[src/rtl/dac_rb_pkg.sv]
// Purpose : shared defaults, FSM encoding and counter helper for the DAC readback receiver.
// Latency : n/a (declarations only).
// Backpr. : n/a.
package dac_rb_pkg;

  localparam int FRAME_BITS_DEF = 24;
  localparam int DATA_BITS_DEF  = 16;

  // Bit counter is 6 bits wide and sticks at its maximum.
  localparam int         BIT_CNT_W   = 6;
  localparam logic [5:0] BIT_CNT_MAX = 6'd63;

  typedef enum logic [1:0] {
    ST_IDLE  = 2'd0,
    ST_SHIFT = 2'd1,
    ST_PUSH  = 2'd2
  } rb_state_t;

  function automatic logic [BIT_CNT_W-1:0] sat_inc(input logic [BIT_CNT_W-1:0] v);
    return (v == BIT_CNT_MAX) ? v : v + 6'd1;
  endfunction

endpackage

[src/rtl/rb_fifo.sv]
// Purpose : synchronous first-word fall-through FIFO holding completed readback words.
// Latency : write visible on rd_data one cycle after the write edge; pop advances head on the rd_en edge.
// Backpr. : write while full is accepted only when a pop happens in the same cycle; rd_en while empty is ignored.
//
// Ports: clk, rst (sync, active high); wr_en/wr_data push side; rd_en pop strobe;
//        rd_data head word (0 while empty); empty, full, count status.
module rb_fifo #(
  parameter int WIDTH = 16,
  parameter int DEPTH = 16
) (
  input  logic                       clk,
  input  logic                       rst,
  input  logic                       wr_en,
  input  logic [WIDTH-1:0]           wr_data,
  input  logic                       rd_en,
  output logic [WIDTH-1:0]           rd_data,
  output logic                       empty,
  output logic                       full,
  output logic [$clog2(DEPTH+1)-1:0] count
);

  localparam int AW = $clog2(DEPTH);
  localparam int CW = $clog2(DEPTH + 1);

  logic [WIDTH-1:0] mem_q [DEPTH];
  logic [AW-1:0]    wr_ptr_q, wr_ptr_d;
  logic [AW-1:0]    rd_ptr_q, rd_ptr_d;
  logic [CW-1:0]    count_q, count_d;
  logic             do_rd, do_wr;

  assign empty = (count_q == '0);
  assign full  = (count_q == CW'(DEPTH));
  assign count = count_q;

  // Head is masked while empty so the output reads 0 out of reset
  // without needing to clear the storage array.
  assign rd_data = empty ? '0 : mem_q[rd_ptr_q];

  always_comb begin
    do_rd    = rd_en && !empty;
    do_wr    = wr_en && (!full || do_rd);
    // Pointers are exactly log2(DEPTH) bits, so they wrap on their own.
    wr_ptr_d = wr_ptr_q + AW'(do_wr);
    rd_ptr_d = rd_ptr_q + AW'(do_rd);
    count_d  = count_q + CW'(do_wr) - CW'(do_rd);
  end

  always_ff @(posedge clk) begin
    if (rst) begin
      wr_ptr_q <= '0;
      rd_ptr_q <= '0;
      count_q  <= '0;
    end else begin
      wr_ptr_q <= wr_ptr_d;
      rd_ptr_q <= rd_ptr_d;
      count_q  <= count_d;
    end
  end

  always_ff @(posedge clk) begin
    if (do_wr) begin
      mem_q[wr_ptr_q] <= wr_data;
    end
  end

endmodule

[src/rtl/dac_readback_rx.sv]
// Purpose : captures the DAC sdo readback stream framed by sclk/latch and queues 16-bit words.
// Latency : raw edge sampled at edge k acts at k+3; word readable after edge k+4 from latch rise.
// Backpr. : none toward the DAC; a frame finishing into a full FIFO (no same-cycle pop) is dropped and sets overflow.
//
// Ports: clk, rst (sync, active high); sclk, latch (active-low SYNC), sdo_bit observed from the SPI link;
//        capture_en host enable; rd_en pop strobe; rd_data/empty/full/count FIFO status;
//        overflow, frame_err sticky error flags.
// Build option: define DAC_RB_FRAME_CHECK_EN to discard frames whose bit count differs from
//        FRAME_BITS and flag them on frame_err; otherwise frame_err is 0 and every frame pushes.
module dac_readback_rx
  import dac_rb_pkg::*;
#(
  parameter int FRAME_BITS = FRAME_BITS_DEF,
  parameter int DATA_BITS  = DATA_BITS_DEF,
  parameter int FIFO_DEPTH = 16
) (
  input  logic                            clk,
  input  logic                            rst,
  input  logic                            sclk,
  input  logic                            latch,
  input  logic                            sdo_bit,
  input  logic                            capture_en,
  input  logic                            rd_en,
  output logic [DATA_BITS-1:0]            rd_data,
  output logic                            empty,
  output logic                            full,
  output logic [$clog2(FIFO_DEPTH+1)-1:0] count,
  output logic                            overflow,
  output logic                            frame_err
);

  // Input conditioning: sdo synchronizer, matching delay on sclk/latch,
  // a third flop for edge detect, then a registered edge pulse.
  logic                 sdo_s1_q, sdo_s1_d;
  logic                 sdo_s2_q, sdo_s2_d;
  logic [2:0]           sclk_dly_q, sclk_dly_d;
  logic [2:0]           latch_dly_q, latch_dly_d;
  logic                 sclk_fall_q, sclk_fall_d;
  logic                 latch_fall_q, latch_fall_d;
  logic                 latch_rise_q, latch_rise_d;

  rb_state_t            state_q, state_d;
  logic [DATA_BITS-1:0] shift_q, shift_d;
  logic [BIT_CNT_W-1:0] bit_cnt_q, bit_cnt_d;
  logic                 overflow_q, overflow_d;
  logic                 fifo_wr;
  logic                 fifo_can_wr;

`ifdef DAC_RB_FRAME_CHECK_EN
  logic                 frame_err_q, frame_err_d;
  assign frame_err = frame_err_q;
`else
  assign frame_err = 1'b0;
`endif

  assign overflow = overflow_q;

  // A full FIFO still takes the word if the host pops in the same cycle.
  assign fifo_can_wr = !full || (rd_en && !empty);

  always_comb begin
    sdo_s1_d     = sdo_bit;
    sdo_s2_d     = sdo_s1_q;
    sclk_dly_d   = {sclk_dly_q[1:0], sclk};
    latch_dly_d  = {latch_dly_q[1:0], latch};
    sclk_fall_d  = !sclk_dly_q[1] &&  sclk_dly_q[2];
    latch_fall_d = !latch_dly_q[1] &&  latch_dly_q[2];
    latch_rise_d =  latch_dly_q[1] && !latch_dly_q[2];
  end

  always_comb begin
    state_d     = state_q;
    shift_d     = shift_q;
    bit_cnt_d   = bit_cnt_q;
    overflow_d  = overflow_q;
    fifo_wr     = 1'b0;
`ifdef DAC_RB_FRAME_CHECK_EN
    frame_err_d = frame_err_q;
`endif
    unique case (state_q)
      ST_IDLE: begin
        // capture_en only gates the start of a frame; it cannot abort one.
        if (capture_en && latch_fall_q) begin
          shift_d   = '0;
          bit_cnt_d = '0;
          state_d   = ST_SHIFT;
        end
      end
      ST_SHIFT: begin
        // sclk edge is applied first so a coincident latch edge sees the new bit.
        if (sclk_fall_q) begin
          shift_d   = {shift_q[DATA_BITS-2:0], sdo_s2_q};
          bit_cnt_d = sat_inc(bit_cnt_q);
        end
        if (latch_fall_q) begin
          // SYNC glitch: restart the frame from scratch.
          shift_d   = '0;
          bit_cnt_d = '0;
        end else if (latch_rise_q) begin
          state_d = ST_PUSH;
        end
      end
      ST_PUSH: begin
        state_d = ST_IDLE;
`ifdef DAC_RB_FRAME_CHECK_EN
        if (bit_cnt_q != BIT_CNT_W'(FRAME_BITS)) begin
          frame_err_d = 1'b1;
        end else if (fifo_can_wr) begin
          fifo_wr = 1'b1;
        end else begin
          overflow_d = 1'b1;
        end
`else
        if (fifo_can_wr) begin
          fifo_wr = 1'b1;
        end else begin
          overflow_d = 1'b1;
        end
`endif
      end
      default: begin
        state_d = ST_IDLE;
      end
    endcase
  end

  always_ff @(posedge clk) begin
    if (rst) begin
      sdo_s1_q     <= 1'b0;
      sdo_s2_q     <= 1'b0;
      sclk_dly_q   <= '0;
      latch_dly_q  <= '0;
      sclk_fall_q  <= 1'b0;
      latch_fall_q <= 1'b0;
      latch_rise_q <= 1'b0;
      state_q      <= ST_IDLE;
      shift_q      <= '0;
      bit_cnt_q    <= '0;
      overflow_q   <= 1'b0;
`ifdef DAC_RB_FRAME_CHECK_EN
      frame_err_q  <= 1'b0;
`endif
    end else begin
      sdo_s1_q     <= sdo_s1_d;
      sdo_s2_q     <= sdo_s2_d;
      sclk_dly_q   <= sclk_dly_d;
      latch_dly_q  <= latch_dly_d;
      sclk_fall_q  <= sclk_fall_d;
      latch_fall_q <= latch_fall_d;
      latch_rise_q <= latch_rise_d;
      state_q      <= state_d;
      shift_q      <= shift_d;
      bit_cnt_q    <= bit_cnt_d;
      overflow_q   <= overflow_d;
`ifdef DAC_RB_FRAME_CHECK_EN
      frame_err_q  <= frame_err_d;
`endif
    end
  end

  rb_fifo #(
    .WIDTH (DATA_BITS),
    .DEPTH (FIFO_DEPTH)
  ) u_fifo (
    .clk     (clk),
    .rst     (rst),
    .wr_en   (fifo_wr),
    .wr_data (shift_q),
    .rd_en   (rd_en),
    .rd_data (rd_data),
    .empty   (empty),
    .full    (full),
    .count   (count)
  );

endmodule

[config.mk]
export PLATFORM = asap7
export DESIGN_NAME = dac_readback_rx
export DESIGN_NICKNAME = d
export VERILOG_FILES = /design/src/rtl/dac_rb_pkg.sv /design/src/rtl/rb_fifo.sv /design/src/rtl/dac_readback_rx.sv
export SDC_FILE = /design/constraint.sdc
export NUM_CORES = 1
export LEC_CHECK = 0
export BUFFER_PORTS_ARGS = -buffer_cell BUFx4_ASAP7_75t_R
export CAP_MARGIN = 30
export CORE_MARGIN = 1
export CORE_UTILIZATION = 35
export CORNER = BC
export DETAILED_ROUTE_END_ITERATION = 10
export PLACE_DENSITY = 0.55
export SETUP_SLACK_MARGIN = 50.0
export SLEW_MARGIN = 15
export SYNTH_ARGS = -nofsm -noshare
export SYNTH_HDL_FRONTEND = slang
export SYNTH_SLANG_ARGS = --single-unit
[constraint.sdc]
# times in ps, capacitances in fF
create_clock -name clk -period 300 [get_ports clk]
set_input_delay 15 -clock clk [delete_from_list [all_inputs] [get_ports clk]]
set_output_delay 15 -clock clk [all_outputs]
set_load 10 [all_outputs]
[asap7_excerpts/config.mk]
# Some lines of asap7/config.mk
# The design's config.mk overrides what is set with ?=.
export DONT_USE_CELLS          = *x1p*_ASAP7* *xp*_ASAP7*
export DONT_USE_CELLS          += SDF* ICG*
export IO_PLACER_H             ?= M4
export IO_PLACER_V             ?= M5
export PLACE_DENSITY ?= 0.60
export MIN_ROUTING_LAYER       ?= M2
export MIN_CLK_ROUTING_LAYER   ?= M4
export MAX_ROUTING_LAYER       ?= M7
[asap7_excerpts/tech.lef]
# Some lines of asap7/lef/asap7_tech_1x_201209.lef
LAYER M1
  TYPE ROUTING ;
  DIRECTION VERTICAL ;
  PITCH 0.036 ;
  WIDTH 0.018 ;
END M1
LAYER M2
  TYPE ROUTING ;
  DIRECTION HORIZONTAL ;
  WIDTH 0.018 ;
  PITCH 0.045 0.036 ;
END M2
LAYER M3
  TYPE ROUTING ;
  DIRECTION VERTICAL ;
  PITCH 0.036 ;
  WIDTH 0.018 ;
END M3
LAYER M4
  TYPE ROUTING ;
  DIRECTION HORIZONTAL ;
  PITCH 0.048 ;
  WIDTH 0.024 ;
END M4
LAYER M5
  TYPE ROUTING ;
  DIRECTION VERTICAL ;
  PITCH 0.048 ;
  WIDTH 0.024 ;
END M5
LAYER M6
  TYPE ROUTING ;
  DIRECTION HORIZONTAL ;
  PITCH 0.064 ;
  WIDTH 0.032 ;
END M6
LAYER M7
  TYPE ROUTING ;
  DIRECTION VERTICAL ;
  PITCH 0.064 ;
  WIDTH 0.032 ;
  TYPE ROUTING ;
  DIRECTION VERTICAL ;
END M7
# Some lines of asap7/lef/asap7sc7p5t_28_R_1x_220121a.lef
SITE asap7sc7p5t
  CLASS CORE ;
  SIZE 0.054 BY 0.270 ;
END asap7sc7p5t
[asap7_excerpts/setRC.tcl]
# Some lines of asap7/setRC.tcl
# Resistance in kohm and capacitance in fF, per um of wire. Final timing uses extracted values instead.
set_layer_rc -layer M2 -resistance 4.62311E-02 -capacitance 1.84542E-01
set_layer_rc -layer M3 -resistance 3.63251E-02 -capacitance 1.53955E-01
set_layer_rc -layer M4 -resistance 2.03083E-02 -capacitance 1.89434E-01
set_layer_rc -layer M5 -resistance 1.93005E-02 -capacitance 1.71593E-01
set_layer_rc -layer M6 -resistance 1.18619E-02 -capacitance 1.76146E-01
set_layer_rc -layer M7 -resistance 1.25311E-02 -capacitance 1.47030E-01
set_wire_rc -signal -resistance 3.23151E-02 -capacitance 1.73323E-01
set_wire_rc -clock -resistance 5.13971E-02 -capacitance 1.44549E-01
[asap7_excerpts/cells.lib]
/* Parts of the Liberty data used for synthesis and timing (excerpt, values as in the source).
   Cells: for some kinds of gate, the type with the most total area after synthesis (run 1). It also
   covers part of the worst setup path after synthesis (run 1). Some of that path's arcs have their
   delay table, with only the index points near the path's slews and loads. Where several tables fit
   an arc's edges, the slowest sets its delay; tables that set no delay on this path are left out.
   Units and nominal conditions, the same in each file, are given once. Everything else is left out.
   */
/* asap7/lib/NLDM/asap7sc7p5t_AO_RVT_FF_nldm_211120.lib.gz */
library (asap7sc7p5t_AO_RVT_FF_nldm_211120) {
  delay_model : table_lookup;
  capacitive_load_unit (1,ff);
  leakage_power_unit : "1pW";
  time_unit : "1ps";
  voltage_unit : "1V";
  nom_temperature : 0;
  nom_voltage : 0.77;
  operating_conditions (PVT_0P77V_0C) {
    process : 1;
    temperature : 0;
    voltage : 0.77;
  }
  cell (AOI21x1_ASAP7_75t_R) {
    area : 0.11664;
    leakage_power () {
      value : 80.7926;
    }
    pin (Y) {
      direction : output;
      function : "(!A1 * !B) + (!A2 * !B)";
      max_capacitance : 23.04;
    }
    pin (A1) {
      direction : input;
      capacitance : 1.23979;
    }
    pin (A2) {
      direction : input;
      capacitance : 1.08977;
    }
    pin (B) {
      direction : input;
      capacitance : 1.24162;
    }
  }
}
/* asap7/lib/NLDM/asap7sc7p5t_INVBUF_RVT_FF_nldm_220122.lib.gz */
library (asap7sc7p5t_INVBUF_RVT_FF_nldm_211120) {
  lu_table_template (delay_template_7x7_x1) {
    variable_1 : input_net_transition;
    variable_2 : total_output_net_capacitance;
  }
  cell (INVx2_ASAP7_75t_R) {
    area : 0.05832;
    pin (Y) {
      direction : output;
      function : "!A";
      max_capacitance : 92.16;
      timing () {
        related_pin : "A";
        timing_sense : negative_unate;
        timing_type : combinational;
        cell_rise (delay_template_7x7_x1) {
          index_1 ("5, 10, 20, 40");
          index_2 ("11.52, 23.04");
          values ( \
            "18.2808, 33.4802", \
            "19.9639, 35.1223", \
            "23.4689, 38.5453", \
            "30.3434, 45.7047" \
          );
        }
      }
    }
    pin (A) {
      direction : input;
      capacitance : 1.32045;
    }
  }
}
/* asap7/lib/NLDM/asap7sc7p5t_OA_RVT_FF_nldm_211120.lib.gz */
library (asap7sc7p5t_OA_RVT_FF_nldm_211120) {
  lu_table_template (delay_template_7x7_x1) {
    variable_1 : input_net_transition;
    variable_2 : total_output_net_capacitance;
  }
  cell (OA21x2_ASAP7_75t_R) {
    area : 0.10206;
    pin (Y) {
      direction : output;
      function : "(A1 * B) + (A2 * B)";
      max_capacitance : 92.16;
      timing () {
        related_pin : "B";
        timing_sense : positive_unate;
        timing_type : combinational;
        when : "(A1 * !A2)";
        cell_rise (delay_template_7x7_x1) {
          index_1 ("5, 10, 20");
          index_2 ("1.44, 2.88");
          values ( \
            "16.2206, 18.7715", \
            "17.1387, 19.688", \
            "18.9316, 21.4773" \
          );
        }
      }
    }
    pin (A1) {
      direction : input;
      capacitance : 0.618357;
    }
    pin (A2) {
      direction : input;
      capacitance : 0.64849;
    }
    pin (B) {
      direction : input;
      capacitance : 0.636321;
    }
  }
}
/* asap7/lib/NLDM/asap7sc7p5t_SIMPLE_RVT_FF_nldm_211120.lib.gz */
library (asap7sc7p5t_SIMPLE_RVT_FF_nldm_250407) {
  lu_table_template (delay_template_7x7) {
    variable_1 : input_net_transition;
    variable_2 : total_output_net_capacitance;
  }
  cell (AND2x2_ASAP7_75t_R) {
    area : 0.08748;
    pin (Y) {
      direction : output;
      function : "(A * B)";
      max_capacitance : 92.16;
      timing () {
        related_pin : "B";
        timing_sense : positive_unate;
        timing_type : combinational;
        cell_rise (delay_template_7x7) {
          index_1 ("5, 10");
          index_2 ("1.44, 2.88");
          values ( \
            "14.5526, 17.064", \
            "16.0074, 18.5079" \
          );
        }
      }
    }
    pin (A) {
      direction : input;
      capacitance : 0.565527;
    }
    pin (B) {
      direction : input;
      capacitance : 0.577011;
    }
  }
  cell (FAx1_ASAP7_75t_R) {
    area : 0.20412;
    pin (CON) {
      direction : output;
      function : "(!A * !B) + (!A * !CI) + (!B * !CI)";
      max_capacitance : 46.08;
      timing () {
        related_pin : "B";
        timing_sense : negative_unate;
        timing_type : combinational;
        when : "(!A * CI)";
        cell_rise (delay_template_7x7) {
          index_1 ("10, 20, 40, 80");
          index_2 ("1.44, 2.88");
          values ( \
            "20.2073, 27.7432", \
            "23.1567, 30.7468", \
            "29.095, 36.9912", \
            "37.6216, 47.7828" \
          );
        }
      }
    }
    pin (SN) {
      direction : output;
      function : "(A * B * !CI) + (A * !B * CI) + (!A * B * CI) + (!A * !B * !CI)";
      max_capacitance : 46.08;
    }
    pin (A) {
      direction : input;
      capacitance : 2.04328;
    }
    pin (B) {
      direction : input;
      capacitance : 2.24198;
    }
    pin (CI) {
      direction : input;
      capacitance : 1.65129;
    }
  }
  cell (NAND2x1_ASAP7_75t_R) {
    area : 0.08748;
    cell_leakage_power : 73.0228;
    leakage_power () {
      value : 73.0228;
    }
    pin (Y) {
      direction : output;
      function : "(!A) + (!B)";
      max_capacitance : 46.08;
    }
    pin (A) {
      direction : input;
      capacitance : 1.07898;
    }
    pin (B) {
      direction : input;
      capacitance : 1.08055;
    }
  }
  cell (NOR3x1_ASAP7_75t_R) {
    area : 0.16038;
    pin (Y) {
      direction : output;
      function : "(!A * !B * !C)";
      max_capacitance : 46.08;
      timing () {
        related_pin : "C";
        timing_sense : negative_unate;
        timing_type : combinational;
        cell_fall (delay_template_7x7) {
          index_1 ("10, 20");
          index_2 ("1.44, 2.88, 5.76");
          values ( \
            "12.8397, 16.4296, 23.3485", \
            "15.9371, 19.5794, 26.5266" \
          );
        }
      }
    }
    pin (A) {
      direction : input;
      capacitance : 1.43523;
    }
    pin (B) {
      direction : input;
      capacitance : 1.39649;
    }
    pin (C) {
      direction : input;
      capacitance : 1.3572;
    }
  }
  cell (OR3x2_ASAP7_75t_R) {
    area : 0.10206;
    pin (Y) {
      direction : output;
      function : "(A) + (B) + (C)";
      max_capacitance : 92.16;
      timing () {
        related_pin : "C";
        timing_sense : positive_unate;
        timing_type : combinational;
        cell_rise (delay_template_7x7) {
          index_1 ("20, 40");
          index_2 ("1.44, 2.88, 5.76");
          values ( \
            "16.7961, 19.055, 23.1142", \
            "20.5138, 22.815, 26.9135" \
          );
        }
      }
    }
    pin (A) {
      direction : input;
      capacitance : 0.654571;
    }
    pin (B) {
      direction : input;
      capacitance : 0.613134;
    }
    pin (C) {
      direction : input;
      capacitance : 0.643408;
    }
  }
}
/* asap7/lib/NLDM/asap7sc7p5t_SEQ_RVT_FF_nldm_220123.lib */
library (asap7sc7p5t_SEQ_RVT_FF_nldm_220123) {
  cell (DFFHQNx1_ASAP7_75t_R) {
    area : 0.2916;
    leakage_power () {
      value : 150.698;
    }
    pin (QN) {
      direction : output;
      function : "IQN";
      max_capacitance : 46.08;
    }
    pin (CLK) {
      direction : input;
      capacitance : 0.52201;
    }
    pin (D) {
      direction : input;
      capacitance : 0.62135;
    }
    ff (IQN,IQNN) {
      clocked_on : "CLK";
      next_state : "!D";
    }
  }
}
# Cells and area after synthesis (run 1), for the excerpt's cell types
# synth_cell_usage
cell,n,total_area_um2
DFFHQNx1,299,87.188
NAND2x1,234,20.470
AOI21x1,159,18.546
OA21x2,119,12.145
AND2x2,98,8.573
FAx1,1,0.204
NOR3x1,1,0.160
OR3x2,1,0.102
INVx2,1,0.058
types not in the excerpt (27),652,56.075
total,1565,203.522

# Slew, load and delay along the worst setup path after synthesis (run 1)
# No wires, ideal clock.
# synth_launch
kind,register to register
launch_clk_at_ps,0.0
# synth_arcs
cell,arc,edge_in_out,in_slew_ps,output_load_fF,cell_delay_ps
DFFHQNx1,CLK -> QN,rise -> rise,0.0,5.65,49.7
AND4x2,B -> Y,rise -> rise,41.4,4.20,37.8
NAND2x1,B -> Y,rise -> fall,21.0,2.53,13.0
INVx2,A -> Y,fall -> rise,17.7,12.37,23.8
OR3x2,C -> Y,rise -> rise,39.0,2.29,21.7
OA21x2,B -> Y,rise -> rise,11.0,2.21,18.7
NOR3x1,C -> Y,rise -> fall,11.4,3.22,17.7
FAx1,B -> CON,fall -> rise,24.7,2.56,30.5
NOR2x1,B -> Y,rise -> fall,47.2,0.51,10.6
AO32x1,A3 -> Y,fall -> fall,12.4,0.92,24.2
XNOR2x2,B -> Y,fall -> rise,10.2,0.58,20.4
AND2x2,B -> Y,rise -> rise,6.9,0.62,13.7
# synth_capture
arrival_time_ps,281.9
t_required_ps,285.0
slack_ps,3.1

==> reports/qor_table.md, run 1 <==
| Parameter | This run |
| --- | --- |
| CTS tree | built |
| Stage delay of the slowest cell on the critical path | 59 ps |
| Drt pass-1 iters | 4 |
| Post-route clock period utilization | 100% |
| Final antenna diode count | 0 |
| Via-per-instance ratio | 8.02 |
| Post-synthesis register bit count | 299 |
| Register share of total power | 37.6% |
| Internal power | 0.00277 W |
| Commonest cells after routing, fill and taps aside | DFFHQNx1, NAND2x1, AOI21x1 |
| Worst hold path class | in -> reg |
| Post-synthesis instance total | 1,565 |
| Input/output buffers | 30 |
| Place WS | 24.9 ps |
| Critical setup path kind | reg -> out |
| Die boundary height | 26.1 µm |
| Largest net degree at the start of global routing | 53 |
| FF/Latch Area | 87.3 µm² |
| Clock slew seen by the registers of the worst setup and hold paths | 13 ps |
| CTS sink cnt | 299 |
| Fin Clk Skew | 5.82 ps |
| Highest ir drop seen on vdd | 5470 µV |
| Max-slew violation count | 0 |
| Most frequent standard cell in the layout excluding fill and tap cells | DFFHQNx1 |
| Cell type with the largest total area after synthesis | DFFHQNx1 |
| Critical path launch point type | flip-flop |
| Required time of the critical path | 285 ps |
| Setup violations, final | 0 |
| Residual overflow from global routing | 0 |
| Top cells by area in the synthesized netlist | DFFHQNx1, NAND2x1, AOI21x1, OA211x2, OA21x2 |
| Run status | complete, no violations |
| Half-perimeter wire length of the detailed placement result | 2860 µm |
| F_max | 3.33 GHz |
| Reported leakage power | 203 nW |
| Number of hold-slack violations in the final timing report | 0 |
| Clock buffer depth | 3 |
| Area of combinational cells with multiple inputs | 106 µm² |
| Power density normalized to cell area | 17,200 nW/µm² |
| FFs w/ async S/R, synth | 0% |
| Max-cap check violation count | 0 |
| Main synth FF type | DFFHQNx1 |
| Weighted congestion reported at the end of routability-driven placement | 0.558 |
| Htree depth | 1 |
| Horizontal extent of the die | 26.1 µm |
| Number of distinct library cells after synthesis | 36 |
| Detailed-route via count | 14,600 |
| I/O pin count | 32 |
| Final antenna-violating net count | 0 |
| Net switching component of the power | 0.00134 W |
| Final min period | 300 ps |
| Total length of routed wires | 5440 µm |
| Part of the Yosys area used for sequential elements | 42.8% |
| Largest fanout on the critical path | 16 |
| Relative contribution of combinational cells to total power | 36.6% |
| Number of global-route vias before repair | 12,100 |
| Total clock buffers created by CTS | 17 |
| Synthesis Warnings | 1 |
| Die ar. | 682 µm² |
| Nature of the critical path endpoint | output pin |
| Synthesis-to-finish area growth | 17.1% |
| Non-filler cells in the finished layout | 1,814 |
| First-pass GRT wire length | 7090 µm |
| Effective utilization at floorplan | 35.2% |
| Data arrival time of the critical path | 285 ps |
| Nets | 1,638 |
| CP max-delay cell | DFFHQNx2 |
| Area share of the largest cell type after synthesis | 42.8% |
| Worst-case headroom to the max-slew limit | 39.2% |
| Layout fillers | 2,697 |
| Cells traversed along the worst timing path | AND2x6 -> OA211x2 -> OR4x1 -> AO22x2 -> BUFx6f |
| Setup WS post-layout | 0.114 ps |
| Placed instance count | 1,674 |
| Worst Max-Slew Pin Slew | 195 ps |
| # rows | 89 |
| Number of nets produced by synthesis | 1,573 |
| Routed wire per std cell | 3.00 µm |
| Initial DRC Count | 281 |
| Relative contribution of the clock network to total power | 25.8% |
| Final Util | 41.2% |
| Clock latency at the later pin of the worst-skew pair | 66 ps |
| CTS root buffer | BUFx8 |
| Netlist Area Pre-Place | 204 µm² |
| Fraction of final layout cells with drive strength greater than 1 | 41.9% |
| Standard cell core area | 579 µm² |
| Post-route DRC violation count | 0 |
| Switching portion of total power | 32.5% |
| Setup repair after global routing missed its margin | yes |
| Mean area per synthesized cell | 0.130 µm² |
| Total routing usage reported by global routing | 8.39% |
-- worst max-delay path: cells and delay by family, from the launching register on --
family                 cells  cell delay, ps
AO/OA/AOI/OAI              2              62
AND/OR/NAND/NOR            2              62
flip-flops                 1              59
buffers and inverters      1              17
-- cells in the mapped netlist (4+ instances only) --
cell and number:
BUFx6f 6, OA21x2 119, NAND2x2 4, OA211x2 128
OR3x1 4, DFFHQNx1 299, OR4x1 35, AO21x1 4
AND2x2 98, AND3x1 96, INVx1 147, XNOR2x2 5
BUFx3 21, OR5x1 16, NAND2x1 234, AND4x2 7
AO22x1 16, AOI21x1 159, NOR2x1 30, BUFx2 116
-- cells by family after synthesis --
family | Yosys count | share of synthesized area (%)
AOI/OAI and AO/OA | 431 | 24.0
xor gates and xnor gates | 6 | 0.473
adders and majority gates | 1 | 0.100
buffers and inverters | 295 | 8.88
DFF | 299 | 42.8
other | 1 | 0.0215
and+or+nand+nor | 532 | 23.6
-- what timing repair did --
item | 4_1_cts | 5_1_grt
cloned | 11 | 28
pin swaps | 14 | 107
resized for setup | 90 | 239
setup buffers | 20 | 39
setup endpoints to repair | 58 | 140
endpoints found under the hold margin | 32 | 0
hold buffers | 17 | 0
-- final cells by class --
cell class                      instances  area share (%)
Inverter                              149            2.78
Sequential cell                       299            36.6
Tie cell                                1          0.0184
Tap cell                              178            2.18
Multi-Input combinational cell        973            44.7
Timing Repair Buffer                  189            11.3
Clock buffer                           24            2.44
Clock inverter                          1          0.0306
-- flip-flops by register name, summed over array words and instances, names as in the netlist --
name and count:
sdo_s1_q 1, latch_dly_q 3, state_q 2, latch_fall_q 1, latch_rise_q 1, overflow 1, shift_q 16, sclk_dly_q 3
sclk_fall_q 1, u_fifo.rd_ptr_q 4, u_fifo.count 5, sdo_s2_q 1, u_fifo.wr_ptr_q 4, u_fifo.mem_q 256
-- power by group through the flow --
stage | registers [W] | logic, W | clock network, W
finish | 0.00155 | 0.00151 | 0.00106
global route | 0.00155 | 0.00155 | 0.00110
CTS | 0.00155 | 0.00141 | 0.00107
detailed placement | 0.00160 | 0.00119 | 0
global placement | 0.00160 | 0.00119 | 0
floorplan | 0.00160 | 0.000902 | 0
-- per-layer routing --
layer | global-route usage, % | vias to the layer above | routed length [µm]
M2 | 21.4 | 8366 | 2320
M5 | 0.825 | 0 | 62
M6 | 0 | 0 | 0
M3 | 16.9 | 769 | 2600
M4 | 1.49 | 58 | 457
M1 | - | 5360 | -
M7 | 0 | - | 0
-- through the flow --
step / setup TNS (ps) / area (µm²) / hold WS [ps] / total power, W
4_1_cts: 0 / 219 / 3.07 / 0.00402
2_1_floorplan: 0 / 204 / 17.2 / 0.00250
3_5_place_dp: 0 / 206 / 33.1 / 0.00279
3_3_place_gp: 0 / 206 / 33.0 / 0.00279
5_1_grt: -49.7 / 238 / 5.93 / 0.00420
6_report: 0 / 238 / 8.11 / 0.00411
-- worst paths after layout --
| kind | startpoint | to | slack (ps) | cells past startpoint |
|---|---|---|---|---|
| hold reg to reg | sclk_dly_q[0]$_SDFF_PP0_ | sclk_dly_q[1]$_SDFF_PP0_ | 33 | 1 |
| setup reg to reg | u_fifo.count[2]$_SDFF_PP0_ | u_fifo.mem_q[1][3]$_DFFE_PP_ | 24 | 9 |
| setup / recovery | u_fifo.rd_ptr_q[2]$_SDFF_PP0_ | rd_data[14] | 0.1 | 5 |
| hold / removal | capture_en | state_q[0]$_SDFFE_PP0P_ | 8 | 5 |
Note: power is estimated with default switching activity, not from simulation.
==> inputs of run 2 (changes only) <==
--- a/config.mk
+++ b/config.mk
@@ -11,7 +11,8 @@
 export CORE_UTILIZATION = 35
 export CORNER = BC
 export DETAILED_ROUTE_END_ITERATION = 10
-export PLACE_DENSITY = 0.55
+export MAX_ROUTING_LAYER = M5
+export PLACE_DENSITY = 0.57
 export SETUP_SLACK_MARGIN = 50.0
 export SLEW_MARGIN = 15
 export SYNTH_ARGS = -nofsm -noshare
==> constraint.sdc (replaced) <==
# times in ps, capacitances in fF
create_clock -name clk -period 270 [get_ports clk]
set_input_delay 13.5 -clock clk [delete_from_list [all_inputs] [get_ports clk]]
set_output_delay 13.5 -clock clk [all_outputs]
set_load 10 [all_outputs]
==> run 2 against run 1 <==
The flow now finishes with violations (setup timing). Via count is 1.0% lower. Clock skew is 0.30 ps higher. Die area stayed put. First-iteration DRC count is 20% lower. Clock-buffer cell count is 2 higher. Critical path type unchanged.
==> reports/qor_table.md, run 2 (synthesis results as in run 1) <==
| Parameter | This run |
| --- | --- |
| Drt pass-1 iters | 3 |
| Setup repair after global routing missed its margin | yes |
| Final antenna diode count | 0 |
| Endpoint of the most critical register-to-register path | u_fifo.mem_q[15][11]$_DFFE_PP_ |
| Register share of total power | 37.6% |
| Synthesis-to-finish area growth | 19.5% |
| # rows | 89 |
| Clock buffer depth | 3 |
| Max-slew violation count | 0 |
| Fraction of final layout cells with drive strength greater than 1 | 43.3% |
| Standard cell core area | 579 µm² |
| Residual overflow from global routing | 0 |
| Reported leakage power | 210 nW |
| Worst hold path class | in -> reg |
| Highest ir drop seen on vdd | 7620 µV |
| Layout fillers | 2,676 |
| I/O pin count | 32 |
| Detailed-route via count | 14,400 |
| Number of global-route vias before repair | 12,500 |
| CTS sink cnt | 299 |
| F_max | 3.36 GHz |
| Switching portion of total power | 32.2% |
| Effective utilization at floorplan | 35.2% |
| Final antenna-violating net count | 0 |
| Data arrival time of the critical path | 284 ps |
| Half-perimeter wire length of the detailed placement result | 2870 µm |
| Setup violations, final | 16 |
| Power density normalized to cell area | 18,700 nW/µm² |
| First-pass GRT wire length | 7630 µm |
| Setup WS post-layout | -27.5 ps |
| Place WS | 12.2 ps |
| M4 wire len | 397 µm |
| Violated checks | setup timing |
| Htree depth | 1 |
| Reg2Reg Depth | 10 |
| Relative contribution of the clock network to total power | 27.8% |
| Input/output buffers | 30 |
| Max-cap check violation count | 0 |
| Post-route DRC violation count | 0 |
| Weighted congestion reported at the end of routability-driven placement | 0.605 |
| Largest net degree at the start of global routing | 53 |
| Max FFs per register | 256 |
| Die boundary height | 26.1 µm |
| Fin Clk Skew | 6.12 ps |
| Setup slack of the most critical reg-to-reg path | 16 ps |
| Horizontal extent of the die | 26.1 µm |
| CTS tree | built |
| Wire length on M3 | 2670 µm |
| Run status | finished with violations |
| Relative contribution of combinational cells to total power | 34.5% |
| Launching point of the worst reg2reg path | u_fifo.count[1]$_SDFF_PP0_ |
| Clock latency at the later pin of the worst-skew pair | 68 ps |
| Critical setup path kind | reg -> out |
| Net switching component of the power | 0.00147 W |
| CTS root buffer | BUFx8 |
| Via-per-instance ratio | 7.85 |
| Total length of routed wires | 5370 µm |
| Initial DRC Count | 225 |
| Total clock buffers created by CTS | 17 |
| Post-route clock period utilization | 110% |
| Number of hold-slack violations in the final timing report | 0 |
| Reg with most FFs | u_fifo.mem_q |
| Total routing usage reported by global routing | 11.9% |
| Source of the critical timing path | u_fifo.rd_ptr_q[0]$_SDFF_PP0_ |
| Capturing element of the worst setup path | rd_data[11] |
| Routed wire per std cell | 2.92 µm |
| Dpl cell area | 207 µm² |
| Critical path launch point type | flip-flop |
| Final min period | 298 ps |
| Nature of the critical path endpoint | output pin |
| Worst-case headroom to the max-slew limit | 38.4% |
| Die ar. | 682 µm² |
| Largest fanout on the critical path | 32 |
| Most frequent standard cell in the layout excluding fill and tap cells | DFFHQNx1 |
| Worst Max-Slew Pin Slew | 197 ps |
| Total routed wire length on the M2 layer | 2220 µm |
| Clock slew seen by the registers of the worst setup and hold paths | 14 ps |
| Final standard cell area without fillers | 243 µm² |
| Nets | 1,655 |
| Commonest cells after routing, fill and taps aside | DFFHQNx1, AOI21x1, INVx1 |
| Internal power | 0.00309 W |
| Uppermost routed layer | M5 |
| Required time of the critical path | 257 ps |
## run 2: repair_timing
| action | CTS | global route |
|---|---|---|
| cloned | 36 | 10 |
| endpoints found under the setup margin | 194 | 279 |
| setup buffers | 41 | 13 |
| resized for setup | 284 | 126 |
| pin swaps | 45 | 47 |
| hold buffers | 17 | 0 |
| hold endpoints to repair | 32 | 0 |
## run 2: how the worst min path moves through the flow
stage                           from                         to  cells after the start
after floorplan                latch  latch_dly_q[0]$_SDFF_PP0_                      1
after global placement         latch  latch_dly_q[0]$_SDFF_PP0_                      2
after detailed placement     sdo_bit        sdo_s1_q$_SDFF_PP0_                      2
after CTS                 capture_en    state_q[0]$_SDFFE_PP0P_                      5
after global routing           rd_en      overflow$_SDFFE_PP0P_                      5
final                          rd_en      overflow$_SDFFE_PP0P_                      5
## run 2: cell type report
type	count	area, µm²	share of cell area (%)
inverter	149	6.60	2.72
tap	178	5.19	2.13
sequential	299	87.3	35.9
clock buffer	26	6.31	2.60
multi-input combinational	971	107	44.1
timing repair buffer	208	30.3	12.5
clock inverter	3	0.292	0.120
tie	1	0.0437	0.0180
## run 2: critical path, cell delays in order, from the launching register on
cell      delay, ps
DFFHQNx1         45
INVx2            12
NOR2x1           11
BUFx6f           17
OA211x2          43
OR4x1            30
AO22x2           22
BUFx6f           16
## run 2: power groups by stage
stage / Combinational (W) / Sequential, W / Clock (W)
after floorplan: 0.00100 / 0.00178 / 0
final: 0.00157 / 0.00171 / 0.00127
after CTS: 0.00155 / 0.00172 / 0.00127
after global placement: 0.00134 / 0.00178 / 0
after global routing: 0.00161 / 0.00171 / 0.00132
after detailed placement: 0.00134 / 0.00178 / 0
## run 2: per-layer routing
layer | vias up | GRT usage (%)
M7 | - | -
M6 | 0 | -
M5 | 0 | 1.06
M4 | 58 | 1.98
M3 | 664 | 19.0
M2 | 8286 | 22.0
M1 | 5396 | -
## run 2: per-stage QoR
stage / setup TNS [ps] / utilization (%) / total power, W / instances / hold slack [ps]
global route: -540 / 42.0 / 0.00465 / 1835 / 1.38
detailed placement: 0 / 35.8 / 0.00311 / 1689 / 33.1
global placement: 0 / 35.8 / 0.00311 / 1689 / 33.1
CTS: -335 / 40.5 / 0.00454 / 1812 / 1.27
finish: -366 / 42.0 / 0.00455 / 1835 / 5.05
floorplan: -6.43 / - / 0.00278 / 1565 / 15.7
==> inputs of run 3 (changes only) <==
--- a/config.mk
+++ b/config.mk
@@ -17,4 +17,6 @@
 export SLEW_MARGIN = 15
 export SYNTH_ARGS = -nofsm -noshare
 export SYNTH_HDL_FRONTEND = slang
+export SYNTH_HIERARCHICAL = 1
+export SYNTH_MINIMUM_KEEP_SIZE = 0
 export SYNTH_SLANG_ARGS = --single-unit
==> run 3 against run 2 <==
The flow still finishes with violations (setup timing). Area after synthesis is 1.5% lower. Final area hardly changed. Die area is 1.4% lower. Largest cell class unchanged. Highest routed layer unchanged.
==> reports/qor_table.md, run 3 <==
| Parameter | This run |
| --- | --- |
| Standard cell core area | 567 µm² |
| Post-synthesis register bit count | 299 |
| Dpl cell area | 209 µm² |
| Main synth FF type | DFFHQNx1 |
| Input/output buffers | 30 |
| List of most frequent post-synthesis cells | DFFHQNx1, NOR2x1, AO21x1 |
| Final antenna-violating net count | 0 |
| Horizontal extent of the die | 25.9 µm |
| Netlist Area Pre-Place | 201 µm² |
| Commonest cells after routing, fill and taps aside | DFFHQNx1, AO21x1, NOR2x2 |
| Setup repair after global routing missed its margin | yes |
| Max-cap check violation count | 0 |
| Synthesis Warnings | 33 |
| Required time of the critical path | 257 ps |
| Number of distinct library cells after synthesis | 37 |
| Data arrival time of the critical path | 295 ps |
| Most repeated cell in the gate-level netlist after synthesis | DFFHQNx1 |
| Clock slew seen by the registers of the worst setup and hold paths | 14 ps |
| Critical path launch point type | flip-flop |
| Violated checks | setup timing |
| Largest fanout on the critical path | 6 |
| Fraction of final layout cells with drive strength greater than 1 | 44.5% |
| # rows | 88 |
| Detailed-route via count | 13,600 |
| First-pass GRT wire length | 7080 µm |
| Final standard cell area without fillers | 243 µm² |
| Post-Route Hold Slack | 10.9 ps |
| Total clock buffers created by CTS | 18 |
| Cell type with the largest total area after synthesis | DFFHQNx1 |
| Weighted congestion reported at the end of routability-driven placement | 0.601 |
| Post-route clock period utilization | 114% |
| I/O pin count | 32 |
| Total routing usage reported by global routing | 10.8% |
| Setup violations, final | 246 |
| Most frequent standard cell in the layout excluding fill and tap cells | DFFHQNx1 |
| Final Util | 42.9% |
| Cells traversed along the worst timing path | BUFx6f -> BUFx12f -> BUFx12f -> NAND2x2 -> OA211x2 -> OR4x1 -> AO222x2 -> BUFx6f |
| Die ar. | 673 µm² |
| CTS tree | built |
| Routed wire per std cell | 2.55 µm |
| Largest net degree at the start of global routing | 34 |
| Run status | finished with violations |
| Die boundary height | 25.9 µm |
| Effective utilization at floorplan | 35.4% |
| Nature of the critical path endpoint | output pin |
| Initial DRC Count | 344 |
| CP max-delay cell | DFFHQNx3 |
| Fin Clk Skew | 5.96 ps |
| Nets | 1,684 |
| Stage delay of the slowest cell on the critical path | 50 ps |
| Number of nets produced by synthesis | 1,584 |
| Mean area per synthesized cell | 0.127 µm² |
| Worst Max-Slew Pin Slew | 114 ps |
| Setup TNS after final layout | -2230 ps |
| Worst hold path class | in -> reg |
| CTS root buffer | BUFx8 |
| Total routed wire length on the M2 layer | 2080 µm |
| Part of the Yosys area used for sequential elements | 43.5% |
| Synthesis-to-finish area growth | 21.4% |
| Top cells by area in the synthesized netlist | DFFHQNx1, NOR2x1, AO21x1, NAND2x1, OA211x2 |
| Clock buffer depth | 3 |
| Via-per-instance ratio | 7.29 |
| Htree depth | 1 |
| Worst-case headroom to the max-slew limit | 64.5% |
| Wire length on M3 | 2300 µm |
| Final min period | 308 ps |
| Max-slew violation count | 0 |
| FFs w/ async S/R, synth | 0% |
| Clock latency at the later pin of the worst-skew pair | 67 ps |
| Half-perimeter wire length of the detailed placement result | 2790 µm |
| Total length of routed wires | 4740 µm |
| Number of hold-slack violations in the final timing report | 0 |
| Reported leakage power | 196 nW |
| Area share of the largest cell type after synthesis | 43.5% |
| F_max | 3.24 GHz |
| Post-synthesis instance total | 1,576 |
| Reg with most FFs | u_fifo/mem_q |
| Number of global-route vias before repair | 12,500 |
| Highest ir drop seen on vdd | 7650 µV |
| Max FFs per register | 256 |
| Setup WS post-layout | -38.3 ps |
| Area of combinational cells with multiple inputs | 108 µm² |
| Final antenna diode count | 0 |
| Critical setup path kind | reg -> out |
| Layout fillers | 2,647 |
| Drt pass-1 iters | 4 |
| CTS sink cnt | 299 |
| Power density normalized to cell area | 20,400 nW/µm² |
| M4 wire len | 308 µm |
| Post-route DRC violation count | 0 |
| Residual overflow from global routing | 0 |
| FF/Latch Area | 87.2 µm² |
==> run 3: layer usage <==
metal	up-vias	share of wire (%)	track usage (%)
M1	5389	-	-
M2	7582	44	21.4
M3	558	49	16.9
M4	44	6.5	1.14
M5	0	1.0	0.880
M6	0	0	-
M7	-	0	-
==> run 3: final cells by class <==
cell class | count | area share [%]
clock inverter | 2 | 0.216
tie | 1 | 0.0180
tap | 176 | 2.11
clock buffer | 28 | 2.91
timing repair buffer | 205 | 11.4
sequential | 299 | 35.8
inverter | 171 | 3.13
multi-input combinational | 980 | 44.4
==> run 3: power by group <==
part / switching [W] / leakage, nW / internal, W
clock: 0.000619 / 7.19 / 0.000735
sequential: 0.0000174 / 38.8 / 0.00170
combinational: 0.000991 / 150 / 0.000902
==> run 3: stage by stage <==
step	setup slack, ps	total power [W]	std cells
detailed placement	-16.0	0.00339	1746
global placement	-15.2	0.00340	1746
finish	-38.3	0.00497	1862
CTS	-34.4	0.00497	1854
floorplan	-43.8	0.00302	1576
global route	-44.6	0.00507	1862
==> run 3: timing repair <==
| action | in CTS | in global routing |
|---|---|---|
| gates cloned | 35 | 3 |
| pin swaps | 34 | 33 |
| resized for setup | 227 | 168 |
| setup buffers | 22 | 5 |
| endpoints found under the hold margin | 30 | 0 |
| hold buffers | 21 | 0 |
| endpoints found under the setup margin | 278 | 281 |
==> run 3: logic make-up (layout without fill, tap and decap cells) <==
| family | count (synthesis) | in the layout | synth area share (%) |
|---|---|---|---|
| fa+ha+maj | 1 | 1 | 0.102 |
| compound gates | 461 | 461 | 23.3 |
| xor+xnor | 7 | 7 | 0.567 |
| simple gates | 511 | 511 | 23.1 |
| buf+inv | 296 | 406 | 9.42 |
| flops | 299 | 299 | 43.5 |
| other cells | 1 | 1 | 0.0218 |
==> run 3: path summary, 6_finish.rpt <==
path | start | end | slack [ps] | cells past startpoint
setup reg to reg | u_fifo/count[0]$_SDFF_PP0_ | u_fifo/count[2]$_SDFF_PP0_ | -19 | 12
hold / removal | sclk | sclk_dly_q[0]$_SDFF_PP0_ | 11 | 6
setup / recovery | u_fifo/rd_ptr_q[1]$_SDFF_PP0_ | rd_data[5] | -38 | 8
hold reg to reg | sclk_dly_q[0]$_SDFF_PP0_ | sclk_dly_q[1]$_SDFF_PP0_ | 30 | 1
==> run 3: critical path, delay by kind of cell (launching register included) <==
family	cells	cell delay (ps)
simple gates	2	38
buf+inv	4	67
compound gates	2	60
flops	1	50
